--- src/rtl/imem_pkg.sv ---
// Shared definitions for the instruction-memory loader and the memory it fills.
package imem_pkg;

  localparam int unsigned WORD_BYTES      = 4;
  localparam int unsigned IMEM_ADDR_WIDTH = 8;

  typedef enum logic [1:0] {
    IML_IDLE = 2'd0,
    IML_LOAD = 2'd1,
    IML_DONE = 2'd2
  } iml_state_t;

endpackage

--- src/rtl/imem_loader_if.sv ---
// Control, byte-stream and instruction-memory write signals of the loader.
interface imem_loader_if
  import imem_pkg::*;
#(
  parameter int unsigned ADDR_WIDTH = IMEM_ADDR_WIDTH
);

  logic                  start;
  logic [ADDR_WIDTH:0]   word_count;
  logic                  in_valid;
  logic [7:0]            in_data;
  logic                  in_ready;
  logic                  im_we;
  logic [ADDR_WIDTH-1:0] im_addr;
  logic [31:0]           im_wdata;
  logic                  core_hold;
  logic                  busy;
  logic                  done;

  // Host / byte source side.
  modport master (
    output start, word_count, in_valid, in_data,
    input  in_ready, im_we, im_addr, im_wdata, core_hold, busy, done
  );

  // Loader side.
  modport slave (
    input  start, word_count, in_valid, in_data,
    output in_ready, im_we, im_addr, im_wdata, core_hold, busy, done
  );

endinterface

--- src/rtl/imem_loader_byte_packer.sv ---
// Packs four stream bytes big-endian into one 32-bit word.
module byte_packer
  import imem_pkg::*;
(
  input  logic        clk,
  input  logic        rst,
  input  logic        clear,
  input  logic        in_accept,
  input  logic [7:0]  in_byte,
  output logic [31:0] word,
  output logic        word_valid
);

  logic [23:0] shreg;
  logic [1:0]  cnt;

  // Shift in accepted bytes; a clear drops any partially packed word.
  always_ff @(posedge clk) begin
    if (rst || clear) begin
      shreg <= '0;
      cnt   <= '0;
    end else if (in_accept) begin
      shreg <= {shreg[15:0], in_byte};
      cnt   <= cnt + 2'd1;
    end
  end

  // The fourth byte completes the word combinationally so the caller can
  // register it in the same edge that accepts that byte.
  always_comb begin
    word       = {shreg, in_byte};
    word_valid = in_accept && (cnt == 2'(WORD_BYTES - 1));
  end

endmodule

--- src/rtl/imem_loader.sv ---
// Streams a byte-wise program into instruction memory while holding the core.
module imem_loader
  import imem_pkg::*;
#(
  parameter int unsigned ADDR_WIDTH = IMEM_ADDR_WIDTH
)(
  input logic          clk,
  input logic          rst,
  imem_loader_if.slave bus
);

  localparam logic [ADDR_WIDTH:0] DEPTH = {1'b1, {ADDR_WIDTH{1'b0}}};
  localparam logic [ADDR_WIDTH:0] ONE   = {{ADDR_WIDTH{1'b0}}, 1'b1};

  iml_state_t state, next_state;

  logic [ADDR_WIDTH:0]   count_q;
  logic [ADDR_WIDTH:0]   addr_cnt;
  logic [ADDR_WIDTH:0]   addr_next;
  logic [ADDR_WIDTH:0]   clamped;
  logic                  start_acc;
  logic                  load;
  logic                  accept;
  logic [31:0]           word;
  logic                  word_valid;
  logic                  we_q;
  logic [ADDR_WIDTH-1:0] addr_q;
  logic [31:0]           wdata_q;

  byte_packer u_packer (
    .clk        (clk),
    .rst        (rst),
    .clear      (start_acc),
    .in_accept  (accept),
    .in_byte    (bus.in_data),
    .word       (word),
    .word_valid (word_valid)
  );

  // State register.
  always_ff @(posedge clk) begin
    if (rst) state <= IML_IDLE;
    else     state <= next_state;
  end

  // Next-state logic and state-decoded outputs.
  always_comb begin
    next_state = state;
    start_acc  = 1'b0;
    clamped    = (bus.word_count > DEPTH) ? DEPTH : bus.word_count;
    load       = (state == IML_LOAD);
    accept     = bus.in_valid && load;
    addr_next  = addr_cnt + ONE;
    unique case (state)
      IML_IDLE, IML_DONE: begin
        if (bus.start) begin
          start_acc  = 1'b1;
          next_state = (clamped == '0) ? IML_DONE : IML_LOAD;
        end
      end
      IML_LOAD: begin
        if (word_valid && (addr_next == count_q)) next_state = IML_DONE;
      end
      default: next_state = IML_IDLE;
    endcase
    bus.in_ready  = load;
    bus.busy      = load;
    bus.core_hold = load;
    bus.done      = (state == IML_DONE);
    bus.im_we     = we_q;
    bus.im_addr   = addr_q;
    bus.im_wdata  = wdata_q;
  end

  // Count latch, address counter and registered write port.
  always_ff @(posedge clk) begin
    if (rst) begin
      count_q  <= '0;
      addr_cnt <= '0;
      we_q     <= 1'b0;
      addr_q   <= '0;
      wdata_q  <= '0;
    end else begin
      we_q <= 1'b0;
      if (start_acc) begin
        count_q  <= clamped;
        addr_cnt <= '0;
      end
      if (word_valid) begin
        we_q     <= 1'b1;
        addr_q   <= addr_cnt[ADDR_WIDTH-1:0];
        wdata_q  <= word;
        addr_cnt <= addr_next;
      end
    end
  end

endmodule
--- src/flat_wrapper.sv ---
// flat-port wrapper written by rule: the top's interface ports become plain ports
module imem_loader_flat import imem_pkg::*;
#(
  parameter int unsigned ADDR_WIDTH = IMEM_ADDR_WIDTH
)
  (clk, rst, bus_start, bus_word_count, bus_in_valid, bus_in_data, bus_in_ready, bus_im_we, bus_im_addr, bus_im_wdata, bus_core_hold, bus_busy, bus_done);
  imem_loader_if #(.ADDR_WIDTH(ADDR_WIDTH)) bus_i ();
  input logic clk;
  input logic rst;
  input wire logic [$bits(bus_i.start)-1:0] bus_start;
  input wire logic [$bits(bus_i.word_count)-1:0] bus_word_count;
  input wire logic [$bits(bus_i.in_valid)-1:0] bus_in_valid;
  input wire logic [$bits(bus_i.in_data)-1:0] bus_in_data;
  output wire logic [$bits(bus_i.in_ready)-1:0] bus_in_ready;
  output wire logic [$bits(bus_i.im_we)-1:0] bus_im_we;
  output wire logic [$bits(bus_i.im_addr)-1:0] bus_im_addr;
  output wire logic [$bits(bus_i.im_wdata)-1:0] bus_im_wdata;
  output wire logic [$bits(bus_i.core_hold)-1:0] bus_core_hold;
  output wire logic [$bits(bus_i.busy)-1:0] bus_busy;
  output wire logic [$bits(bus_i.done)-1:0] bus_done;
  assign bus_i.start = bus_start;
  assign bus_i.word_count = bus_word_count;
  assign bus_i.in_valid = bus_in_valid;
  assign bus_i.in_data = bus_in_data;
  assign bus_in_ready = bus_i.in_ready;
  assign bus_im_we = bus_i.im_we;
  assign bus_im_addr = bus_i.im_addr;
  assign bus_im_wdata = bus_i.im_wdata;
  assign bus_core_hold = bus_i.core_hold;
  assign bus_busy = bus_i.busy;
  assign bus_done = bus_i.done;
  imem_loader #(.ADDR_WIDTH(ADDR_WIDTH)) u_core (.clk(clk), .rst(rst), .bus(bus_i));
endmodule
--- config.mk ---
export PLATFORM = ihp-sg13g2
export DESIGN_NAME = imem_loader_flat
export DESIGN_NICKNAME = d
export VERILOG_FILES = /design/src/rtl/imem_pkg.sv /design/src/rtl/imem_loader_if.sv /design/src/rtl/imem_loader_byte_packer.sv /design/src/rtl/imem_loader.sv /design/src/flat_wrapper.sv
export SDC_FILE = /design/constraint.sdc
export NUM_CORES = 1
export LEC_CHECK = 0
export BUFFER_PORTS_ARGS = -buffer_cell sg13g2_buf_2
export CELL_PAD_IN_SITES_DETAIL_PLACEMENT = 1
export CELL_PAD_IN_SITES_GLOBAL_PLACEMENT = 2
export CORE_MARGIN = 17
export CORE_UTILIZATION = 38
export CTS_BUF_LIST = sg13g2_buf_8
export DETAILED_ROUTE_END_ITERATION = 7
export PLACE_DENSITY_LB_ADDON = 0.25
export SLEW_MARGIN = 10
export SYNTH_ARGS = -nofsm -noshare
export SYNTH_HDL_FRONTEND = slang
export SYNTH_SLANG_ARGS = --single-unit
export TNS_END_PERCENT = 100
--- constraint.sdc ---
create_clock -name clk -period 1.4 [get_ports clk]
set_clock_uncertainty 0.05 [all_clocks]
set_input_delay 0.28 -clock clk [delete_from_list [all_inputs] [get_ports clk]]
set_output_delay 0.28 -clock clk [all_outputs]
set_load 0.01 [all_outputs]
==> impl_metrics.yaml <==
status:
  status: "complete, but fails checks"
  violations: "max-fanout violations"
yosys:
  synth_seq_cells: 87
  synth_top_area_share_pct: 57.5
  avgSynthCellArea_sq_um: 16.6
  yosys.area.top_type: "dfrbpq_1"
  syn-cell-area_sq_um: 7410
  synthTopCellsByArea: "dfrbpq_1 58%, nand2_1 15%, a21oi_1 10%"
  synthCells: 447
  ys_warn_count: 1
  synth_ff_type: "dfrbpq_1"
  ys_types: 30
  seq_area_frac_synth_pct: 57.5
die:
  dieWidth_um: 174
  die-area_sq_um: 30100
  row_count: 36
  die_y_um: 174
  initial_core_util_pct: 39.1
  coreArea_sq_um: 18900
  ios: 66
  tap_cells: 0
global_route:
  grt_start_max_net_pins: 17
  grt-ovfl-total: 0
  grt_pass1_wl_mm: 24.5
  antenna_found_initial: 0
  grt_pass1_vias: 3902
  grt_usage_pct: 7.02
clock_tree:
  hold_buffers: 0
  cts_made_buffers: 17
  cts_sinks: 87
  clock_latency_ns: 0.23
  htreeDepth: 4
  cts_root_buf: "buf_8"
  cts_tree: "built"
  clk_path_buf_depth: 2
  clk_pin_slew_worst_paths_ns: 0.03
routing:
  vias: 3400
  drtAntennaViolNets: 0
  dr_wl_metal3_mm: 6.77
  drtIter0Drc: 111
  vias_per_cell: 5.22
  firstDrtPassIters: 4
  wl_metal4_um: 87
  metal2Wirelength_mm: 8.00
  detail_route.wl_per_cell_um: 22.8
  totalWireLength_mm: 14.9
  drc: 0
  dr.max_layer_used: "Metal4"
placement:
  io_buffers: 65
  dp_hpwl_mm: 11.7
  place_congestion: 0.504
  placed_area_sq_um: 8820
critical_path:
  worst_path_most_repeated_cell: "buf_8"
  cpPeakStageDelay_ns: 0.21
  crit_fanout: 8
  cp.arrival_ns: 1.36
  setup.worst_path.end: "u_core.addr_cnt[5]$_SDFFE_PP0P_"
  cpMaxStageDelayCell: "dfrbpq_2"
  r2r_setup_slack_ns: 0.1
  cp-end-kind: "flop"
  cp_data_required_time_ns: 1.46
  r2r_cells: 9
  startpoint_type: "flop"
  path_cells: "nor2b_2 > and4_1 > buf_2 > buf_8 > buf_4 > buf_8 > a21o_1 > a21oi_1 > nor2_1"
  rr_endpoint: "u_core.addr_cnt[5]$_SDFFE_PP0P_"
  r2r-start: "u_core.state[0]$_SDFFE_PP0P_"
  critPathLaunch: "u_core.state[0]$_SDFFE_PP0P_"
  critPathKind: "reg -> reg"
cells_and_area:
  diodes: 0
  drive_above_1_share_pct: 16.1
  syn2layout_area_growth_pct: 25.7
  nNetsFinal: 665
  stdcell_area_sq_um: 9310
timing:
  setup_viol: 0
  hold_ws_ns: 0.180
  worst_slew_pin_slew_ns: 0.326
  slew_violations: 0
  drv_fanout: 1
  hold_violations: 0
  rsz0062_at_grt: "false"
  slew-limit-headroom_pct: 87.0
  fin_crit_sh_pct: 93.1
  post-route-min-period_ns: 1.30
  clock.fmax_mhz: 767
  fin_setup_tns_ns: 0
run:
  cap_viol_max_count: 0
pwr:
  irDropWorstVdd_v: 0.0117
  power_mw: 5.18
  cellLeakagePower_nw: 573
  power.density_nw_per_um2: 556
min_path:
  hp-class: "in -> reg"
[through the flow]
stage,util [%],std cells,setup slack (ns)
floorplan,-,533,0.143
global placement,46.5,622,0.111
detailed placement,46.5,623,-0.192
CTS,49.0,650,0.0259
global route,49.1,651,0.00945
finish,49.1,651,0.0967
[kinds of logic after synthesis]
kind of cell	synth area share (%)
flops	57.5
other cells	0.0980
mux	0.735
compound gates	12.6
xor+xnor	2.35
simple gates	22.6
buf+inv	4.07
[how the worst min path moves through the flow]
stage                                                start                              endpoint  slack (ns)  cells past startpoint
detailed placement  u_core.u_packer.shreg[18]$_SDFFE_PP0P_  u_core.bus.im_wdata[26]$_SDFFE_PP0P_        0.24                      2
global placement    u_core.u_packer.shreg[21]$_SDFFE_PP0P_  u_core.bus.im_wdata[29]$_SDFFE_PP0P_        0.24                      2
CTS                                         bus_in_data[1]   u_core.bus.im_wdata[1]$_SDFFE_PP0P_        0.17                      3
global route                                bus_in_data[1]   u_core.bus.im_wdata[1]$_SDFFE_PP0P_        0.16                      3
floorplan           u_core.u_packer.shreg[16]$_SDFFE_PP0P_  u_core.bus.im_wdata[24]$_SDFFE_PP0P_        0.22                      2
finish                                      bus_in_data[1]   u_core.bus.im_wdata[1]$_SDFFE_PP0P_        0.18                      3
[timing repair]
action	4_1_cts	5_1_grt
pin swaps	0	2
setup buffers	1	1
endpoints found under the setup margin	37	29
resized for setup	5	6
[power by group]
group / internal, mW / switching, mW
clock network: 0.903 / 0.665
registers: 3.39 / 0.0135
logic: 0.0676 / 0.135
total: 4.36 / 0.814
[placed cells by master (no fill, tap or decap), drive strengths merged]
master / instances
dfrbpq: 87
nand2b: 4
xor2: 6
nor2b: 5
buf: 142
a21oi: 82
o21ai: 7
nand2: 150
and4: 2
nor2: 19
nor3: 4
nand4: 3
nand3: 2
inv: 12
a21o: 5
or2: 2
mux2: 3
nand3b: 11
and2: 2
xnor2: 6
a22oi: 6
nor4: 4
tiehi: 87
[Yosys cell counts (2+ instances only)]
master    number
a21o_1         5
a21oi_1       82
a22oi_1        6
and2_1         2
buf_1         24
buf_2          7
buf_8          2
dfrbpq_1      87
inv_1          3
mux2_1         3
nand2_1      149
nand2b_1       4
nand3_1        2
nand3b_1      11
nand4_1        3
nor2_1        19
nor2b_1        4
nor3_1         3
nor4_1         3
o21ai_1        7
or2_1          2
xnor2_1        6
xor2_1         6
[layer usage]
| metal | vias to the layer above | GRT usage, % |
|---|---|---|
| Metal5 | - | 0 |
| Metal4 | 0 | 0 |
| Metal3 | 19 | 11.6 |
| Metal2 | 1521 | 17.2 |
| Metal1 | 1860 | - |
[critical path, delay by kind of cell (launching register included)]
kind	cells	cell delay [ns]
buf+inv	4	0.39
simple gates	3	0.38
flops	1	0.21
compound gates	2	0.16
[sequential cells by signal, summed over array words and instances (netlist names)]
signal / count
u_core.bus.im_addr: 8
u_core.u_packer.shreg: 24
u_core.bus.im_wdata: 32
u_core.addr_cnt: 9
u_core.count_q: 9
u_core.u_packer.cnt: 2
u_core.bus.im_we: 1
u_core.state: 2
[layout make-up]
| class | instances | area (sq um) |
|---|---|---|
| Sequential cell | 87 | 4260 |
| Multi-Input combinational cell | 323 | 2840 |
| Timing Repair Buffer | 125 | 1100 |
| Tie cell | 87 | 631 |
| Fill cell | 1349 | 9630 |
| Clock buffer | 17 | 401 |
| Clock inverter | 9 | 49.0 |
| Inverter | 3 | 16.3 |
(Power assumes the default switching activity.)
